Note: the PDK is modified. The flow below ran on IHP SG13G2 with a modified .lib file, in which the cells' delays, pin capacitances and power were randomly rescaled. The results are therefore not those of the original IHP SG13G2. The other PDK files (.lef, .gds, wire RC) are unchanged.

`src/rtl/bms_pkg.sv`:
```
// Shared definitions for the battery-management blocks.
//   state_t          : charge-controller FSM state encodings (3 bits)
//   DEF_SOC_*        : default SOC thresholds and hysteresis, in percent
//   DEF_DEBOUNCE_CNT : default number of consecutive fault samples to trip
//   is_hold()        : true for either protective hold state
package bms_pkg;

  typedef enum logic [2:0] {
    ST_IDLE      = 3'd0,
    ST_CHARGE    = 3'd1,
    ST_DISCHARGE = 3'd2,
    ST_CHG_HOLD  = 3'd3,
    ST_DSG_HOLD  = 3'd4
  } state_t;

  localparam logic [7:0] DEF_SOC_LOW_LIMIT  = 8'd10;
  localparam logic [7:0] DEF_SOC_HIGH_LIMIT = 8'd95;
  localparam logic [7:0] DEF_SOC_HYST       = 8'd5;
  localparam logic [3:0] DEF_DEBOUNCE_CNT   = 4'd4;

  function automatic logic is_hold(input state_t s);
    return (s == ST_CHG_HOLD) || (s == ST_DSG_HOLD);
  endfunction

endpackage

```
`src/rtl/soc_protection.sv`:
```
// Combinational SOC limit comparator.
//   soc_percent : SOC estimate, 0..100
//   low_fault   : SOC at or below LOW_LIMIT
//   high_fault  : SOC at or above HIGH_LIMIT (suppressed when low_fault is set)
module soc_protection
  import bms_pkg::*;
#(
  parameter logic [7:0] LOW_LIMIT  = DEF_SOC_LOW_LIMIT,
  parameter logic [7:0] HIGH_LIMIT = DEF_SOC_HIGH_LIMIT
) (
  input  logic [7:0] soc_percent,
  output logic       low_fault,
  output logic       high_fault
);

  // Low fault wins so the controller never sees both faults in one sample.
  always_comb begin
    low_fault  = (soc_percent <= LOW_LIMIT);
    high_fault = !low_fault && (soc_percent >= HIGH_LIMIT);
  end

endmodule

```
`src/rtl/soc_charge_controller.sv`:
```
// SOC-based charge/discharge contactor controller.
//   clk, rst                    : clock and synchronous active-high reset
//   soc_percent, soc_valid      : SOC estimate and its one-cycle sample strobe
//   charge_req, discharge_req   : level requests from the pack supervisor
//   charge_en, discharge_en     : contactor enables, decoded from the state register
//   state                       : current FSM state code
//   fault_event                 : one-cycle pulse on each entry to a hold state
//   trip_count                  : saturating number of trips since reset
module soc_charge_controller
  import bms_pkg::*;
#(
  parameter logic [7:0] SOC_LOW_LIMIT  = DEF_SOC_LOW_LIMIT,
  parameter logic [7:0] SOC_HIGH_LIMIT = DEF_SOC_HIGH_LIMIT,
  parameter logic [7:0] SOC_HYST       = DEF_SOC_HYST,
  parameter logic [3:0] DEBOUNCE_CNT   = DEF_DEBOUNCE_CNT
) (
  input  logic       clk,
  input  logic       rst,
  input  logic [7:0] soc_percent,
  input  logic       soc_valid,
  input  logic       charge_req,
  input  logic       discharge_req,
  output logic       charge_en,
  output logic       discharge_en,
  output logic [2:0] state,
  output logic       fault_event,
  output logic [7:0] trip_count
);

  // Release points for the hold states, fixed at elaboration.
  localparam logic [7:0] HIGH_RELEASE = SOC_HIGH_LIMIT - SOC_HYST;
  localparam logic [7:0] LOW_RELEASE  = SOC_LOW_LIMIT + SOC_HYST;

  state_t     state_q, state_d;
  logic [3:0] low_cnt_q, low_cnt_d;
  logic [3:0] high_cnt_q, high_cnt_d;
  logic       fault_event_q, fault_event_d;
  logic [7:0] trip_count_q, trip_count_d;

  logic low_fault, high_fault;
  logic low_trip, high_trip;
  logic clr_low, clr_high;
  logic enter_hold;

  soc_protection #(
    .LOW_LIMIT  (SOC_LOW_LIMIT),
    .HIGH_LIMIT (SOC_HIGH_LIMIT)
  ) u_protection (
    .soc_percent (soc_percent),
    .low_fault   (low_fault),
    .high_fault  (high_fault)
  );

  assign low_trip  = (low_cnt_q == DEBOUNCE_CNT);
  assign high_trip = (high_cnt_q == DEBOUNCE_CNT);

  // Next-state logic. Leaving a hold state also asks the debounce logic to
  // forget the trip, otherwise the saturated counter would re-trip at once.
  always_comb begin
    state_d  = state_q;
    clr_low  = 1'b0;
    clr_high = 1'b0;
    case (state_q)
      ST_IDLE: begin
        if (charge_req && !discharge_req && !high_trip) begin
          state_d = ST_CHARGE;
        end else if (discharge_req && !charge_req && !low_trip) begin
          state_d = ST_DISCHARGE;
        end
      end
      ST_CHARGE: begin
        if (high_trip) begin
          state_d = ST_CHG_HOLD;
        end else if (!charge_req) begin
          state_d = ST_IDLE;
        end
      end
      ST_DISCHARGE: begin
        if (low_trip) begin
          state_d = ST_DSG_HOLD;
        end else if (!discharge_req) begin
          state_d = ST_IDLE;
        end
      end
      ST_CHG_HOLD: begin
        if (!charge_req || (soc_valid && (soc_percent <= HIGH_RELEASE))) begin
          state_d  = ST_IDLE;
          clr_high = 1'b1;
        end
      end
      ST_DSG_HOLD: begin
        if (!discharge_req || (soc_valid && (soc_percent >= LOW_RELEASE))) begin
          state_d = ST_IDLE;
          clr_low = 1'b1;
        end
      end
      default: state_d = ST_IDLE;
    endcase
  end

  // Debounce counters advance only on valid samples and saturate at the trip level.
  always_comb begin
    low_cnt_d  = low_cnt_q;
    high_cnt_d = high_cnt_q;
    if (soc_valid) begin
      if (!low_fault) begin
        low_cnt_d = 4'd0;
      end else if (low_cnt_q < DEBOUNCE_CNT) begin
        low_cnt_d = low_cnt_q + 4'd1;
      end
      if (!high_fault) begin
        high_cnt_d = 4'd0;
      end else if (high_cnt_q < DEBOUNCE_CNT) begin
        high_cnt_d = high_cnt_q + 4'd1;
      end
    end
    if (clr_low) begin
      low_cnt_d = 4'd0;
    end
    if (clr_high) begin
      high_cnt_d = 4'd0;
    end
  end

  // A trip is registered on the same edge the FSM enters a hold state.
  always_comb begin
    enter_hold    = is_hold(state_d) && !is_hold(state_q);
    fault_event_d = enter_hold;
    trip_count_d  = trip_count_q;
    if (enter_hold && (trip_count_q != 8'hFF)) begin
      trip_count_d = trip_count_q + 8'd1;
    end
  end

  always_ff @(posedge clk) begin
    if (rst) begin
      state_q       <= ST_IDLE;
      low_cnt_q     <= 4'd0;
      high_cnt_q    <= 4'd0;
      fault_event_q <= 1'b0;
      trip_count_q  <= 8'd0;
    end else begin
      state_q       <= state_d;
      low_cnt_q     <= low_cnt_d;
      high_cnt_q    <= high_cnt_d;
      fault_event_q <= fault_event_d;
      trip_count_q  <= trip_count_d;
    end
  end

  assign charge_en    = (state_q == ST_CHARGE);
  assign discharge_en = (state_q == ST_DISCHARGE);
  assign state        = state_q;
  assign fault_event  = fault_event_q;
  assign trip_count   = trip_count_q;

endmodule

```
`config.mk`:
```
export PLATFORM = ihp-sg13g2
export DESIGN_NAME = soc_charge_controller
export DESIGN_NICKNAME = d
export VERILOG_FILES = /design/src/rtl/bms_pkg.sv /design/src/rtl/soc_protection.sv /design/src/rtl/soc_charge_controller.sv
export SDC_FILE = /design/constraint.sdc
export NUM_CORES = 1
export LEC_CHECK = 0
export ABC_AREA = 1
export BUFFER_PORTS_ARGS = -buffer_cell sg13g2_buf_2
export CAP_MARGIN = 40
export CORE_MARGIN = 17
export CORE_UTILIZATION = 55
export DETAILED_ROUTE_END_ITERATION = 8
export GPL_ROUTABILITY_DRIVEN = 0
export LIB_FILES = /design/modified/sg13g2_stdcell_typ_1p20V_25C.lib
export PLACE_DENSITY = 0.8
export SYNTH_ARGS = -nofsm -noshare
export SYNTH_HDL_FRONTEND = slang
export SYNTH_SLANG_ARGS = --single-unit
export TNS_END_PERCENT = 100
```
`constraint.sdc`:
```
create_clock -name clk -period 0.8 [get_ports clk]
set_input_delay 0.04 -clock clk [delete_from_list [all_inputs] [get_ports clk]]
set_output_delay 0.04 -clock clk [all_outputs]
set_load 0.005 [all_outputs]
```
`ihp-sg13g2_excerpts/config.mk`:
```
# From ihp-sg13g2/config.mk (excerpt)
# A value set with ?= is a default, which the design's own settings replace.
export DONT_USE_CELLS += \
sg13g2_lgcp_1 \
sg13g2_sighold \
sg13g2_slgcp_1 \
sg13g2_dfrbp_2
export IO_PLACER_V ?= Metal2
export IO_PLACER_H ?= Metal3
export CORE_MARGIN ?= 17.5
export PLACE_DENSITY ?= 0.65
export MIN_ROUTING_LAYER    ?= Metal2
export MAX_ROUTING_LAYER    ?= Metal5
```
`ihp-sg13g2_excerpts/tech.lef`:
```
# From ihp-sg13g2/lef/sg13g2_tech.lef (excerpt)
LAYER Metal2
  TYPE ROUTING ;
  DIRECTION VERTICAL ;
  PITCH 0.48 ;
  WIDTH 0.20 ;
END Metal2
LAYER Metal3
  TYPE ROUTING ;
  DIRECTION HORIZONTAL ;
  PITCH 0.42 ;
  WIDTH 0.20 ;
END Metal3
LAYER Metal4
  TYPE ROUTING ;
  DIRECTION VERTICAL ;
  PITCH 0.48 ;
  WIDTH 0.20 ;
END Metal4
LAYER Metal5
  TYPE ROUTING ;
  DIRECTION HORIZONTAL ;
  PITCH 0.42 ;
  WIDTH 0.20 ;
END Metal5
# From ihp-sg13g2/lef/sg13g2_stdcell.lef (excerpt)
SITE CoreSite
  CLASS CORE ;
  SIZE 0.48 BY 3.78 ;
END CoreSite
```
`ihp-sg13g2_excerpts/setRC.tcl`:
```
# From ihp-sg13g2/setRC.tcl (excerpt)
# kohm/um and pF/um, for estimates until the routed wires are extracted.
set_layer_rc -layer Metal2 -resistance 2.53519E-03 -capacitance 1.69121E-04
set_layer_rc -layer Metal3 -resistance 1.54329E-03 -capacitance 1.82832E-04
set_layer_rc -layer Metal4 -resistance 6.31424E-04 -capacitance 1.66454E-04
set_layer_rc -layer Metal5 -resistance 6.84051E-04 -capacitance 8.57431E-05
set_wire_rc -signal -resistance 2.07259E-03 -capacitance 1.73072E-04
set_wire_rc -clock -resistance 2.48603E-03 -capacitance 1.44812E-04
```
`ihp-sg13g2_excerpts/modified/cells.lib`:
```
/* modified .lib (not the original values) */
/* An excerpt, not the whole library; the values are the modified ones that the flow read. It holds,
   for a selection of cell families, the type with the most total area after synthesis (run 1). It
   also covers part of the worst setup path after synthesis (run 1). Delay tables are given for some
   arcs of that path, cut to the rows and columns near its slews and loads. Further tables are
   examples, with their first few index points only. Other cells, attributes and tables are omitted.
   */
/* /design/modified/sg13g2_stdcell_typ_1p20V_25C.lib (modified) */
library (sg13g2_stdcell_typ_1p20V_25C) {
  delay_model : table_lookup;
  capacitive_load_unit (1,pf);
  leakage_power_unit : "1pW";
  time_unit : "1ns";
  voltage_unit : "1V";
  nom_voltage : 1.2;
  power_lut_template (POWER_7x7ds1) {
    variable_1 : input_transition_time;
    variable_2 : total_output_net_capacitance;
  }
  lu_table_template (TIMING_DELAY_7x7ds1) {
    variable_1 : input_net_transition;
    variable_2 : total_output_net_capacitance;
  }
  power_lut_template (passive_POWER_7x1ds1) {
    variable_1 : input_transition_time;
  }
  cell (sg13g2_a21oi_1) {
    area : 9.072;
    cell_leakage_power : 108.753;
    pin (Y) {
      direction : "output";
      function : "!((A1*A2)+B1)";
      max_capacitance : 0.3;
      timing () {
        related_pin : "A1";
        timing_sense : negative_unate;
        timing_type : combinational;
        cell_rise (TIMING_DELAY_7x7ds1) {
          index_1 ("0.0186, 0.0966");
          index_2 ("0.001, 0.0234");
          values ( \
            "0.0281461, 0.107222", \
            "0.0435887, 0.126697" \
          );
        }
      }
    }
    pin (A1) {
      direction : "input";
      capacitance : 0.0029235;
    }
    pin (A2) {
      direction : "input";
      capacitance : 0.00295801;
    }
    pin (B1) {
      direction : "input";
      capacitance : 0.00279194;
    }
  }
  cell (sg13g2_buf_8) {
    area : 23.5872;
    cell_leakage_power : 671.909;
    pin (X) {
      direction : "output";
      function : "A";
      max_capacitance : 2.4;
      timing () {
        related_pin : "A";
        timing_sense : positive_unate;
        timing_type : combinational;
        cell_rise (TIMING_DELAY_7x7ds1) {
          index_1 ("0.0186, 0.0966");
          index_2 ("0.001, 0.1872, 0.312");
          values ( \
            "0.0424615, 0.0978204, 0.131159", \
            "0.0711957, 0.127448, 0.160674" \
          );
        }
      }
    }
    pin (A) {
      direction : "input";
      capacitance : 0.010022;
    }
  }
  cell (sg13g2_dfrbpq_1) {
    area : 48.9888;
    cell_leakage_power : 750.459;
    pin (Q) {
      direction : "output";
      function : "IQ";
      max_capacitance : 0.3;
      timing () {
        related_pin : "CLK";
        timing_sense : non_unate;
        timing_type : rising_edge;
        cell_rise (TIMING_DELAY_7x7ds1) {
          index_1 ("0.0186, 0.0966");
          index_2 ("0.001, 0.0234, 0.039");
          values ( \
            "0.106292, 0.150658, 0.180113", \
            "0.13184, 0.176597, 0.206131" \
          );
        }
      }
    }
    pin (CLK) {
      direction : "input";
      capacitance : 0.00398834;
      internal_power () {
        rise_power (passive_POWER_7x1ds1) {
          index_1 ("0.0186, 0.0966, 0.174");
          values ( \
            "0.0100526, 0.00970106, 0.00972508" \
          );
        }
      }
    }
    pin (D) {
      direction : "input";
      capacitance : 0.00204425;
    }
    pin (RESET_B) {
      direction : "input";
      capacitance : 0.00732479;
    }
    ff (IQ,IQN) {
      clear : "RESET_B'";
      clocked_on : "CLK";
      next_state : "D";
    }
  }
  cell (sg13g2_inv_1) {
    area : 5.4432;
    cell_leakage_power : 98.285;
    pin (Y) {
      direction : "output";
      function : "!(A)";
      max_capacitance : 0.3;
      timing () {
        related_pin : "A";
        timing_sense : negative_unate;
        timing_type : combinational;
        cell_rise (TIMING_DELAY_7x7ds1) {
          index_1 ("0.0186, 0.0966");
          index_2 ("0.001, 0.0234");
          values ( \
            "0.0121332, 0.0500892", \
            "0.0235017, 0.0751536" \
          );
        }
      }
      internal_power () {
        related_pin : "A";
        rise_power (POWER_7x7ds1) {
          index_1 ("0.0186, 0.0966");
          index_2 ("0.001, 0.0234, 0.039");
          values ( \
            "0.000941389, 0.00121057, 0.00120687", \
            "0.00094111, 0.00106073, 0.00110826" \
          );
        }
      }
    }
    pin (A) {
      direction : "input";
      capacitance : 0.00332624;
    }
  }
  cell (sg13g2_nand2_1) {
    area : 7.2576;
    cell_leakage_power : 68.2463;
    pin (Y) {
      direction : "output";
      function : "!(A*B)";
      max_capacitance : 0.3;
      internal_power () {
        related_pin : "B";
        rise_power (POWER_7x7ds1) {
          index_1 ("0.0186, 0.0966, 0.174");
          index_2 ("0.001, 0.0234, 0.039");
          values ( \
            "0.00126598, 0.00136173, 0.00134571", \
            "0.00116697, 0.00127338, 0.00127676", \
            "0.00124248, 0.00123336, 0.00125745" \
          );
        }
      }
    }
    pin (A) {
      direction : "input";
      capacitance : 0.00305909;
    }
    pin (B) {
      direction : "input";
      capacitance : 0.00315681;
    }
  }
  cell (sg13g2_nand3_1) {
    area : 9.072;
    pin (Y) {
      direction : "output";
      function : "!(A*B*C)";
      max_capacitance : 0.3;
      timing () {
        related_pin : "A";
        timing_sense : negative_unate;
        timing_type : combinational;
        cell_fall (TIMING_DELAY_7x7ds1) {
          index_1 ("0.0186, 0.0966");
          index_2 ("0.001, 0.0234");
          values ( \
            "0.0228434, 0.0937264", \
            "0.0360987, 0.112882" \
          );
        }
      }
      timing () {
        related_pin : "C";
        timing_sense : negative_unate;
        timing_type : combinational;
        cell_rise (TIMING_DELAY_7x7ds1) {
          index_1 ("0.0186, 0.0966");
          index_2 ("0.001, 0.0234");
          values ( \
            "0.016321, 0.0498649", \
            "0.0321119, 0.0725878" \
          );
        }
      }
    }
    pin (A) {
      direction : "input";
      capacitance : 0.00305256;
    }
    pin (B) {
      direction : "input";
      capacitance : 0.00319006;
    }
    pin (C) {
      direction : "input";
      capacitance : 0.00315792;
    }
  }
  cell (sg13g2_nor2_1) {
    area : 7.2576;
    cell_leakage_power : 112.776;
    pin (Y) {
      direction : "output";
      function : "!(A+B)";
      max_capacitance : 0.3;
    }
    pin (A) {
      direction : "input";
      capacitance : 0.00307109;
    }
    pin (B) {
      direction : "input";
      capacitance : 0.00294825;
    }
  }
  cell (sg13g2_nor2b_2) {
    area : 12.7008;
    pin (Y) {
      direction : "output";
      function : "!(A+!B_N)";
      max_capacitance : 0.6;
      timing () {
        related_pin : "B_N";
        timing_sense : positive_unate;
        timing_type : combinational;
        cell_fall (TIMING_DELAY_7x7ds1) {
          index_1 ("0.0186, 0.0966, 0.174");
          index_2 ("0.001, 0.0468");
          values ( \
            "0.0455322, 0.0843551", \
            "0.069446, 0.108951", \
            "0.0854633, 0.125876" \
          );
        }
      }
    }
    pin (A) {
      direction : "input";
      capacitance : 0.00572837;
    }
    pin (B_N) {
      direction : "input";
      capacitance : 0.00270727;
    }
  }
  cell (sg13g2_o21ai_1) {
    area : 9.072;
    cell_leakage_power : 107.644;
    pin (Y) {
      direction : "output";
      function : "!((A1+A2)*B1)";
      max_capacitance : 0.3;
      timing () {
        related_pin : "A1";
        timing_sense : negative_unate;
        timing_type : combinational;
        cell_rise (TIMING_DELAY_7x7ds1) {
          index_1 ("0.0186, 0.0966, 0.174");
          index_2 ("0.001, 0.0234");
          values ( \
            "0.0574837, 0.192319", \
            "0.0819995, 0.220188", \
            "0.0979402, 0.244038" \
          );
        }
      }
    }
    pin (A1) {
      direction : "input";
      capacitance : 0.00377614;
    }
    pin (A2) {
      direction : "input";
      capacitance : 0.00374147;
    }
    pin (B1) {
      direction : "input";
      capacitance : 0.00359479;
    }
  }
  cell (sg13g2_tiehi) {
    area : 7.2576;
    cell_leakage_power : 47.0335;
    pin (L_HI) {
      direction : "output";
      function : "1";
    }
  }
  cell (sg13g2_xnor2_1) {
    area : 14.5152;
    cell_leakage_power : 284.36;
    pin (Y) {
      direction : "output";
      function : "!(A^B)";
      max_capacitance : 0.3;
      timing () {
        related_pin : "A";
        timing_sense : non_unate;
        timing_type : combinational;
        cell_rise (TIMING_DELAY_7x7ds1) {
          index_1 ("0.0186, 0.0966");
          index_2 ("0.001, 0.0234");
          values ( \
            "0.0484125, 0.165909", \
            "0.0729246, 0.194539" \
          );
        }
      }
    }
    pin (A) {
      direction : "input";
      capacitance : 0.00624019;
    }
    pin (B) {
      direction : "input";
      capacitance : 0.00564802;
    }
  }
}
```
The following results are with the modified .lib, not the original.
# [Word-level counts from Yosys, hierarchy flattened]
# Index checks and enable logic that the tools add are counted.
[op_classes] n_addsub=3 mul=0 n_div=0 magnitude_cmp=6 eq_ne=11 n_shift=0 mux=17 bitwise=0 reduce_logical=24
[op_table] op="$mux W3" n=8
[op_table] op="$mux W4" n=4
[op_table] op="$pmux W3 S5" n=1
[op_table] op="$eq A3 B2 Y1 const B" n=3
[op_table] op="$logic_and A1 B1 Y1" n=9
[op_table] op="$add A4 B1 Y4 const B" n=2
[op_table] op="$add A8 B1 Y8 const B" n=1
[op_table] op="$eq A4 B3 Y1 const B" n=2
[op_table] op="$ge A8 B4 Y1 const B" n=1
[op_table] op="$ge A8 B7 Y1 const B" n=1
[op_table] op="$le A8 B4 Y1 const B" n=1
[op_table] op="$le A8 B7 Y1 const B" n=1
[op_table] op="$lt A4 B3 Y1 const B" n=2
[op_table] op="$ne A8 B8 Y1 const B" n=1
[op_table] op="$eq A3 B3 Y1 const B" n=2
[op_table] op="$logic_not A1 Y1" n=6
[op_table] op="$logic_or A1 B1 Y1" n=4
[op_table] op="$mux W1" n=4
[op_table] op="$ne A2 B1 Y1 const B" n=2
[op_table] op="$reduce_and A2 Y1" n=2
[op_table] op="$reduce_or A2 Y1" n=2
[op_table] op="$eq A3 B1 Y1 const B" n=1
[op_table] op="$logic_not A3 Y1" n=1
[totals] reg_bits=20 latch_bits=0 ramBits=0 rom_bits=0 input_bits=13 output_inout_bits=14 elab_cells=66 memories=0

# [Logic depth before layout (Yosys ltp)]
# Gate-level depths: netlist (run 1).
[logic_depth] word_depth=10 mapped_depth=14

# [By module]
# Synthesis (run 1) repeated with hierarchy kept, for this count alone.
[unflattened] cells_unflattened=186 area_unflattened_um2=2378.7
[by_module_without_submodules] mod="soc_charge_controller" n_inst=1 cells_per_inst=173 area_each_um2=2253.5
[by_module_without_submodules] mod="soc_protection" n_inst=1 cells_per_inst=13 area_each_um2=125.2

# [Worst setup path before layout (run 1)]
# Ideal clock, no wire load.
[synth_timing] path_type="register to register" startpoint="register trip_count_q[0], in the netlist trip_count[0]" endpoint="register trip_count_q[0], in the netlist trip_count[0]" arrival_time_ps=540 required_time_ps=721 slack_ps=181 stages_incl_launch_ff=10 n_path_buf=1 path_cell_list="dfrbpq_1 -> nand3_1 -> nor2_1 -> nand2_1 -> nor2_2 -> nand2_2 -> nand3_1 -> buf_8 -> nand2b_2 -> nor2b_2"
[synth_via] elab_chain_cells=2 elab_cells_between_ends=3 cone_classes="add/sub: 1; eq/ne: 1; reduce/logical: 1"
[synth_lines] element="start, declared" line="soc_charge_controller.sv:38" text="logic [7:0] trip_count_q, trip_count_d;"
[synth_lines] element="start signal, assigned" line="soc_charge_controller.sv:147" text="trip_count_q <= trip_count_d;"
[synth_lines] element="parallel branches: the longest is 2 deep, another holds $add A8 B1 Y8"
# Parallel ways; which one is timed is not known.
# A chain may end at the register's enable or synchronous reset.

# [Final worst setup path (run 1)]
[layout_timing] startpoint="register state_q[1], in the netlist state[1]" endpoint="register trip_count_q[3], in the netlist trip_count[3]"
[layout_via] elab_chain_cells=7 elab_cells_between_ends=21 cone_classes="eq/ne: 6; mux: 9; reduce/logical: 6"
[layout_lines] element="start, declared" line="soc_charge_controller.sv:34" text="state_t state_q, state_d;"
[layout_lines] element="start signal, assigned" line="soc_charge_controller.sv:143" text="state_q <= state_d;"
[layout_lines] element="$mux W3, on equally long branches" line="soc_charge_controller.sv:81, soc_charge_controller.sv:67, soc_charge_controller.sv:74"
[layout_lines] element="$mux W3, on equally long branches" line="soc_charge_controller.sv:79, soc_charge_controller.sv:65, soc_charge_controller.sv:72"
[layout_lines] element="$pmux W3 S5" line="soc_charge_controller.sv:63" text="case (state_q)"
[layout_lines] element="$eq A3 B2 Y1 / $eq A3 B3 Y1 (equally long branches)" line="bms_pkg.sv:22" text="return (s == ST_CHG_HOLD) || (s == ST_DSG_HOLD);"
[layout_lines] element="$logic_or A1 B1 Y1" line="bms_pkg.sv:22"
[layout_lines] element="$logic_and A1 B1 Y1 *" line="soc_charge_controller.sv:127" text="enter_hold = is_hold(state_d) && !is_hold(state_q);"
[layout_lines] element="$logic_and A1 B1 Y1 *" line="soc_charge_controller.sv:130" text="if (enter_hold && (trip_count_q != 8'hFF)) begin"
# Every way passes the cells marked *; elsewhere a longest branch is shown, timed or not.

# [Cells and area after synthesis (run 1), for the excerpt's cell types]
[synth_cells_by_type] cell="dfrbpq_1" n=20 total_area_um2=979.8
[synth_cells_by_type] cell="nand2_1" n=40 total_area_um2=290.3
[synth_cells_by_type] cell="inv_1" n=38 total_area_um2=206.8
[synth_cells_by_type] cell="nand3_1" n=14 total_area_um2=127.0
[synth_cells_by_type] cell="a21oi_1" n=13 total_area_um2=117.9
[synth_cells_by_type] cell="nor2_1" n=14 total_area_um2=101.6
[synth_cells_by_type] cell="o21ai_1" n=4 total_area_um2=36.3
[synth_cells_by_type] cell="xnor2_1" n=2 total_area_um2=29.0
[synth_cells_by_type] cell="nor2b_2" n=2 total_area_um2=25.4
[synth_cells_by_type] cell="buf_8" n=1 total_area_um2=23.6
[synth_cells_by_type] cell="tiehi" n=1 total_area_um2=7.3
[synth_cells_by_type] cell="other types (12)" n=44 total_area_um2=477.2
[synth_cells_by_type] cell="all cells" n=193 total_area_um2=2422.2

# [Worst setup path after synthesis (run 1), arc by arc]
# Ideal clock, no wire load.
[synth_launch] path_type="register to register" launch_clk_at_ns=0.0000
[synth_path_arcs] cell="dfrbpq_1" arc="CLK to Q" edge_in_out="rise to rise" in_slew_ns=0.0000 load_pF=0.0229 arc_delay_ns=0.1435 t_out_ns=0.1435
[synth_path_arcs] cell="nand3_1" arc="A to Y" edge_in_out="rise to fall" in_slew_ns=0.0689 load_pF=0.0116 arc_delay_ns=0.0667 t_out_ns=0.2102
[synth_path_arcs] cell="nor2_1" arc="B to Y" edge_in_out="fall to rise" in_slew_ns=0.0641 load_pF=0.0055 arc_delay_ns=0.0500 t_out_ns=0.2602
[synth_path_arcs] cell="nand2_1" arc="A to Y" edge_in_out="rise to fall" in_slew_ns=0.0466 load_pF=0.0115 arc_delay_ns=0.0444 t_out_ns=0.3046
[synth_path_arcs] cell="nor2_2" arc="B to Y" edge_in_out="fall to rise" in_slew_ns=0.0414 load_pF=0.0125 arc_delay_ns=0.0482 t_out_ns=0.3528
[synth_path_arcs] cell="nand2_2" arc="A to Y" edge_in_out="rise to fall" in_slew_ns=0.0470 load_pF=0.0123 arc_delay_ns=0.0322 t_out_ns=0.3850
[synth_path_arcs] cell="nand3_1" arc="C to Y" edge_in_out="fall to rise" in_slew_ns=0.0275 load_pF=0.0102 arc_delay_ns=0.0322 t_out_ns=0.4172
[synth_path_arcs] cell="buf_8" arc="A to X" edge_in_out="rise to rise" in_slew_ns=0.0324 load_pF=0.0451 arc_delay_ns=0.0607 t_out_ns=0.4779
[synth_path_arcs] cell="nand2b_2" arc="B to Y" edge_in_out="rise to fall" in_slew_ns=0.0275 load_pF=0.0027 arc_delay_ns=0.0175 t_out_ns=0.4954
[synth_path_arcs] cell="nor2b_2" arc="B_N to Y" edge_in_out="fall to fall" in_slew_ns=0.0133 load_pF=0.0021 arc_delay_ns=0.0448 t_out_ns=0.5402
[synth_capture] arrival_time_ns=0.5402 required_time_ns=0.7215 slack_ns=0.1812

The following results are with the modified .lib, not the original.
==> results of run 1 <==
## cell usage in the layout, fill, tap and decap left out, types with 8 or more instances in the layout
cell type / instances
a21oi_1: 13
nand3_1: 14
dfrbpq_1: 18
nand2b_1: 8
buf_2: 33
inv_1: 38
nor2_1: 14
tiehi: 20
nand2_1: 40
## repair_timing
item	in CTS	in global routing
setup endpoints to repair	0	6
endpoints found under the hold margin	1	0
hold buffers	1	0
gates resized for setup	0	4
## cells in the mapped netlist, drive strengths merged
library cell	number	share of area [%]
a21oi	14	5.5
buf	1	0.97
dfrbpq	20	40
inv	43	10
nand2	47	15
nand2b	11	4.8
nand3	14	5.2
nand3b	2	1.0
nand4	7	3.1
nor2	16	5.1
nor2b	4	1.8
nor3	7	3.5
o21ai	4	1.5
tiehi	1	0.30
xnor2	2	1.2
## layout make-up
cell class	instances	area (sq um)	share of cell area, %
clock buffers	5	45.4	1.58
tie cells	20	145	5.06
flip-flops and latches	20	983	34.3
repair buffers	31	285	9.92
inverters	43	250	8.72
multi-input cells	128	1160	40.5
## metal layers
layer   global-route usage [%]  up-vias  share of wire [%]
Metal1                       -      698                  -
Metal5                       0        -                  0
Metal3                    10.3       20                 43
Metal2                    14.7      506                 54
Metal4                       0        0                2.1
## logic make-up (layout without fill, tap and decap cells)
kind of cell              count (synthesis)  count (layout)  synth area share, %
and+or+nand+nor                         108             108                 39.8
buffers and inverters                    44              79                 11.3
DFF                                      20              20                 40.4
AOI/OAI and AO/OA                        18              18                 6.97
xor gates and xnor gates                  2               2                 1.20
other                                     1              20                0.300
## report_power, final
group | switching (uW) | internal [uW]
sequential | 11.4 | 1240
combinational | 97.1 | 38.3
clock | 259 | 73.3
total | 367 | 1350
## worst max-delay path: stages (launching register included)
cell and delay (ns):
dfrbpq_1 0.17, nand3_1 0.08, inv_1 0.03, nand3_1 0.06
nand2_1 0.02, inv_1 0.02, nand2_2 0.02, nand3_1 0.07
buf_2 0.09, nand2_2 0.02, nand2_1 0.02, nor2_1 0.04
## per-stage QoR
| stage | utilization (%) | cells | setup slack, ns | hold slack (ns) | power (uW) |
|---|---|---|---|---|---|
| 3_5_place_dp | 66.3 | 241 | 0.0666 | 0.161 | 1400 |
| 3_3_place_gp | 66.3 | 241 | 0.0826 | 0.168 | 1400 |
| 2_1_floorplan | - | 212 | 0.181 | 0.0747 | 1350 |
| 4_1_cts | 67.8 | 247 | 0.0487 | 0.0456 | 1730 |
| 6_report | 67.9 | 247 | 0.0807 | 0.0477 | 1720 |
| 5_1_grt | 67.9 | 247 | 0.0127 | 0.0492 | 1790 |
## state kept, by name (all words and copies together) (netlist names)
name         cells
trip_count       8
high_cnt_q       4
low_cnt_q        4
state            3
fault_event      1
## how the worst max path moves through the flow
stage,endpoint,startpoint,slack (ns)
2_1_floorplan,trip_count[0],trip_count[0],0.18
3_3_place_gp,trip_count[3],trip_count[1],0.08
3_5_place_dp,trip_count[3],trip_count[1],0.07
4_1_cts,trip_count[3],state[0],0.05
5_1_grt,trip_count[3],state[1],0.01
6_report,trip_count[3],state[1],0.08
==> impl_metrics.ini, run 1 <==
[clock_tree]
clock_latency_ns = 0.16
cts.clk_slew.worst_paths_ns = 0.05
tritoncts = built
cts_sinks = 20
cts_root_buffer = buf_2
cts_buffers = 5
htreeDepth = 2
post-cts-setup-buffers = 0
cts_buffer_depth = 2

[routing]
avgViaCountPerCell = 4.96
first_iter_violations = 61
drcViolationCount = 0
wl_metal2_um = 2160
route.metal3.wl_um = 1720
routed_wirelength_um = 3960
drtAntennaViolNets = 0
firstDrtPassIters = 4
vias = 1224
wl_metal4_um = 83
wire_per_inst_um = 16.0

[synthesis]
yosysWarnings = 1
synth_cells = 193
syn_area_per_cell_sq_um = 12.6
synthesis.area_sq_mm = 0.00242
ys_types = 23
ys_ff_latch = 20
synth-seq-area-share_pct = 40.4

[sta]
setup_viol = 0
fin_crit_ns = 0.719
tightest_slew_ns = 0.126
drv_fanout = 0
finalCritPeriodShare_pct = 89.9
final_max_slew_viol_count = 0
rsz0062_at_grt = no
clock.fmax_mhz = 1390
timing.setup.tns_ns = 0
finalHoldViolCount = 0
slew_headroom_pct = 95.0
fin_skew_ns = 0.0103

[critical_path]
reg2reg_to = trip_count[3]
crit_required_ns = 0.87
critPathMaxFanout = 5
critPathKind = reg -> reg
worstSetupStartpointType = register
cp-end-kind = register
r2r_start = state[1]
cp.arrival_ns = 0.79
rrSetupSlack_ns = 0.08
worstRegToRegCells = 11

[run]
cap_viol_max_count = 0

[placed_design]
portBuffers = 26
placed_area_sq_mm = 0.00280
dpl.hpwl_um = 3310

[power]
power_leakage_uw = 0.0898
ir_worst_vdd_uv = 4820
cellPowerDensity_mw_per_mm2 = 600

[floorplanning]
core_sq_mm = 0.00423
well_tap_count = 0
start_util_pct = 57.3
die_area_sq_mm = 0.0101
fp.dieH_um = 100
die_w_um = 100
rows = 17
ios = 27

[outcome]
status = finished, final reports clean

[global_routing]
grt_pass1_vias = 1270
antenna_found_initial = 0
grt_pass1_wl_um = 6620
overflow = 0
track_usage_pct = 6.13
grt_max_degree = 7

[min_path]
holdPathStages = 3
hp-start = charge_req
hp-class = in -> reg
holdPathEnd = state[1]

[final_layout]
insertedDiodeCount = 0
area_growth_pct = 18.5
fillers = 230
layout-drive-gt1-share_pct = 23.5
finalNetCount = 262
postLayoutCellArea_sq_mm = 0.00287
(Power assumes the default switching activity.)
==> run 2: changes to the inputs <==
==> constraint.sdc (replaced) <==
create_clock -name clk -period 0.9 [get_ports clk]
set_input_delay 0.045 -clock clk [delete_from_list [all_inputs] [get_ports clk]]
set_output_delay 0.045 -clock clk [all_outputs]
set_load 0.005 [all_outputs]
The following results are with the modified .lib, not the original.
==> run 2 against run 1 <==
  * First-iteration DRC count rose by 4.9%
  * Final area is 0.70% lower
  * Sequential share of layout area rose by 0.11 points
  * Largest cell class unchanged
==> impl_metrics.ini, run 2 (synthesis gave the netlist of run 1 again) <==
[outcome]
status = finished, final reports clean

[sta]
slew_headroom_pct = 94.7
fin_skew_ns = 0.00942
drv_fanout = 0
finalCritPeriodShare_pct = 87.1
finalHoldViolCount = 0
timing.setup.tns_ns = 0
setup_viol = 0
clock.fmax_mhz = 1280
final_max_slew_viol_count = 0
tightest_slew_ns = 0.133
fin_crit_ns = 0.784
rsz0062_at_grt = no

[power]
ir_worst_vdd_uv = 4190
power_leakage_uw = 0.0877
cellPowerDensity_mw_per_mm2 = 535

[clock_tree]
cts_root_buffer = buf_2
post-cts-setup-buffers = 0
clock_latency_ns = 0.15
cts_sinks = 20
tritoncts = built
htreeDepth = 2
cts_buffers = 5
cts.clk_slew.worst_paths_ns = 0.05
cts_buffer_depth = 2

[critical_path]
cp.arrival_ns = 0.86
critPathMaxFanout = 6
cp-end-kind = register
crit_required_ns = 0.97
worstSetupStartpointType = register
rrSetupSlack_ns = 0.12
critPathKind = reg -> reg

[placed_design]
dpl.hpwl_um = 3230
portBuffers = 26
placed_area_sq_mm = 0.00279

[final_layout]
final_common_cell = nand2_1
insertedDiodeCount = 0
layout-drive-gt1-share_pct = 22.4
final_cell_mix = nand2_1, inv_1, buf_2
finalNetCount = 260
fillers = 248
largest_register_ffs = 8
area_growth_pct = 17.7
postLayoutCellArea_sq_mm = 0.00285

[global_routing]
grt_pass1_vias = 1205
grt_pass1_wl_um = 6530
antenna_found_initial = 0
track_usage_pct = 6.11
grt_max_degree = 7
overflow = 0

[routing]
wl_metal4_um = 54
drcViolationCount = 0
wire_per_inst_um = 16.1
route.metal3.wl_um = 1730
first_iter_violations = 64
avgViaCountPerCell = 4.91
drtAntennaViolNets = 0
vias = 1203
routed_wirelength_um = 3950
firstDrtPassIters = 4
wl_metal2_um = 2140

[floorplanning]
start_util_pct = 57.3
fp.dieH_um = 100
die_w_um = 100
rows = 17
die_area_sq_mm = 0.0101
ios = 27
well_tap_count = 0
core_sq_mm = 0.00423

[run]
cap_viol_max_count = 0

[min_path]
hp-class = in -> reg
## run 2: through the flow
stage | hold WS (ns) | total power [uW] | utilization [%] | std cells | setup WS (ns)
finish | 0.0658 | 1530 | 67.5 | 245 | 0.116
CTS | 0.0619 | 1540 | 67.5 | 245 | 0.118
detailed placement | 0.164 | 1250 | 66.0 | 239 | 0.123
floorplan | 0.0797 | 1200 | - | 212 | 0.281
global route | 0.0630 | 1600 | 67.5 | 245 | 0.0139
global placement | 0.162 | 1240 | 66.0 | 239 | 0.149
## run 2: final timing paths
check | start | end | cells after the start
setup reg to reg | state[2] | trip_count[3] | 12
hold reg to reg | low_cnt_q[3] | low_cnt_q[3] | 2
setup / recovery | state[2] | trip_count[3] | 12
hold / removal | charge_req | state[1] | 3
## run 2: final cells by class
cell class	count	area (sq um)	share of cell area, %
Multi-Input combinational cell	128	1160	40.7
Sequential cell	20	980	34.4
Clock buffer	5	45.4	1.59
Tie cell	20	145	5.09
Timing Repair Buffer	29	269	9.42
Inverter	43	250	8.78
## run 2: what timing repair did
item	in CTS	in global routing
hold buffers	1	0
endpoints found under the hold margin	1	0
gates resized for setup	0	0
## run 2: worst max-delay path, cell delays in order (launching register included)
cell	delay (ns)
dfrbpq_1	0.17
inv_4	0.03
nand3_1	0.06
inv_1	0.03
nand3_1	0.07
nand2_1	0.02
inv_1	0.02
nand2_2	0.02
nand3_1	0.11
buf_2	0.11
nand2_2	0.02
nand2_1	0.02
nor2_1	0.03
## run 2: routing by layer
| layer | up-vias | GRT usage [%] | share of wire, % |
|---|---|---|---|
| Metal5 | - | 0 | 0.41 |
| Metal4 | 2 | 0 | 1.4 |
| Metal3 | 12 | 10.2 | 44 |
| Metal2 | 495 | 14.8 | 54 |
| Metal1 | 694 | - | - |
## run 2: power breakdown
part | switching, uW | total [uW] | internal, uW
logic | 85.5 | 119 | 33.8
registers | 10.2 | 1110 | 1100
clock network | 226 | 291 | 65.1
total | 322 | 1530 | 1200
==> run 3: changes to the inputs <==
--- a/config.mk
+++ b/config.mk
@@ -14,6 +14,7 @@
 export GPL_ROUTABILITY_DRIVEN = 0
 export LIB_FILES = /design/modified/sg13g2_stdcell_typ_1p20V_25C.lib
 export PLACE_DENSITY = 0.8
+export SETUP_SLACK_MARGIN = 0.3
 export SYNTH_ARGS = -nofsm -noshare
 export SYNTH_HDL_FRONTEND = slang
 export SYNTH_SLANG_ARGS = --single-unit
The following results are with the modified .lib, not the original.
==> run 3 against run 2 <==
  * Worst hold slack hardly changed
  * Setup slack better by 0.092 ns
  * Combinational power is 12% higher
==> impl_metrics.ini, run 3 (synthesis gave the netlist of run 1 again) <==
[critical_path]
crit_required_ns = 0.97
cp.arrival_ns = 0.77
critPathKind = reg -> reg
critPathMaxFanout = 6
worstSetupStartpointType = register
cp-end-kind = register

[final_layout]
layout-drive-gt1-share_pct = 33.3
final_cell_mix = buf_2, inv_1, nand2_1
postLayoutCoreUtil_pct = 75.1
final_cells = 273
area_growth_pct = 31.1
fillers = 202
insertedDiodeCount = 0
largest_register_ffs = 8
finalNetCount = 286
final_common_cell = buf_2

[floorplanning]
well_tap_count = 0
die_w_um = 100
ios = 27
die_area_sq_mm = 0.0101
core_sq_mm = 0.00423
rows = 17
start_util_pct = 57.3
fp.dieH_um = 100

[min_path]
hp-class = in -> reg

[clock_tree]
cts_buffers = 5
clock_latency_ns = 0.16
htreeDepth = 2
tritoncts = built
cts_root_buffer = buf_2
cts_sinks = 20
cts.clk_slew.worst_paths_ns = 0.07
cts_buffer_depth = 2

[sta]
fin_skew_ns = 0.0113
slew_headroom_pct = 94.6
fin_crit_ns = 0.692
drv_fanout = 0
clock.fmax_mhz = 1440
final_max_slew_viol_count = 0
tightest_slew_ns = 0.136
holdWs_ns = 0.0659
setup_viol = 0
timing.setup.tns_ns = 0
finalCritPeriodShare_pct = 76.9
finalHoldViolCount = 0
rsz0062_at_grt = yes

[placed_design]
place_inst = 239
portBuffers = 26
dpl.hpwl_um = 3160

[power]
power_leakage_uw = 0.0816
cellPowerDensity_mw_per_mm2 = 496
ir_worst_vdd_uv = 6260

[routing]
first_iter_violations = 91
avgViaCountPerCell = 5.09
drcViolationCount = 0
vias = 1389
wire_per_inst_um = 17.5
firstDrtPassIters = 4
routed_wirelength_um = 4770
drtAntennaViolNets = 0

[global_routing]
overflow = 0
track_usage_pct = 6.71
grt_max_degree = 8
grt_pass1_wl_um = 7220
grt_pass1_vias = 1332
antenna_found_initial = 0

[outcome]
status = finished, final reports clean

[run]
cap_viol_max_count = 0
run 3: power breakdown:
part / total [uW] / internal (uW) / switching [uW]
clock: 326 / 79.6 / 246
sequential: 1120 / 1110 / 8.65
combinational: 133 / 38.3 / 94.7
run 3: layer usage:
metal   share of wire [%]  GRT usage, %  vias to the layer above  routed length [um]
Metal1                  -             -                      750                   -
Metal2                 56          16.8                      602                2690
Metal3                 39          10.5                       37                1880
Metal4                4.3         0.351                        0                 204
Metal5                  0             0                        -                   0
run 3: layout make-up:
type                       count  area, sq um  area share, %
clock buffer                   7         59.9           1.89
inverter                      43          259           8.17
multi-input combinational    128         1230           38.6
sequential                    20          994           31.3
tie                           20          145           4.57
timing repair buffer          55          490           15.4
run 3: critical path, stage by stage (launching register included):
cell,delay [ns]
dfrbpq_2,0.16
nor3_2,0.09
buf_2,0.08
inv_1,0.02
nand2_1,0.02
inv_1,0.04
nand3_1,0.04
buf_4,0.08
nand2_1,0.02
a21oi_1,0.05
run 3: timing repair:
item	CTS	global route
endpoints found under the hold margin	2	0
hold buffers	1	0
gates resized for setup	10	18
setup buffers	19	7
pin swaps	11	6
setup endpoints to repair	8	15
run 3: worst paths after layout:
check	end	slack, ns	cells past startpoint	startpoint
hold / removal	state[1]	0.07	5	discharge_req
setup reg to reg	trip_count[6]	0.21	9	state[1]
hold reg to reg	low_cnt_q[3]	0.19	2	low_cnt_q[3]
setup / recovery	trip_count[6]	0.21	9	state[1]
run 3: through the flow:
step	instance area [sq um]	setup slack (ns)	total power, uW
after detailed placement	2800	0.125	1250
final	3180	0.208	1570
after CTS	3060	0.257	1580
after global placement	2800	0.136	1250
after floorplan	2570	0.295	1200
after global routing	3180	0.170	1640
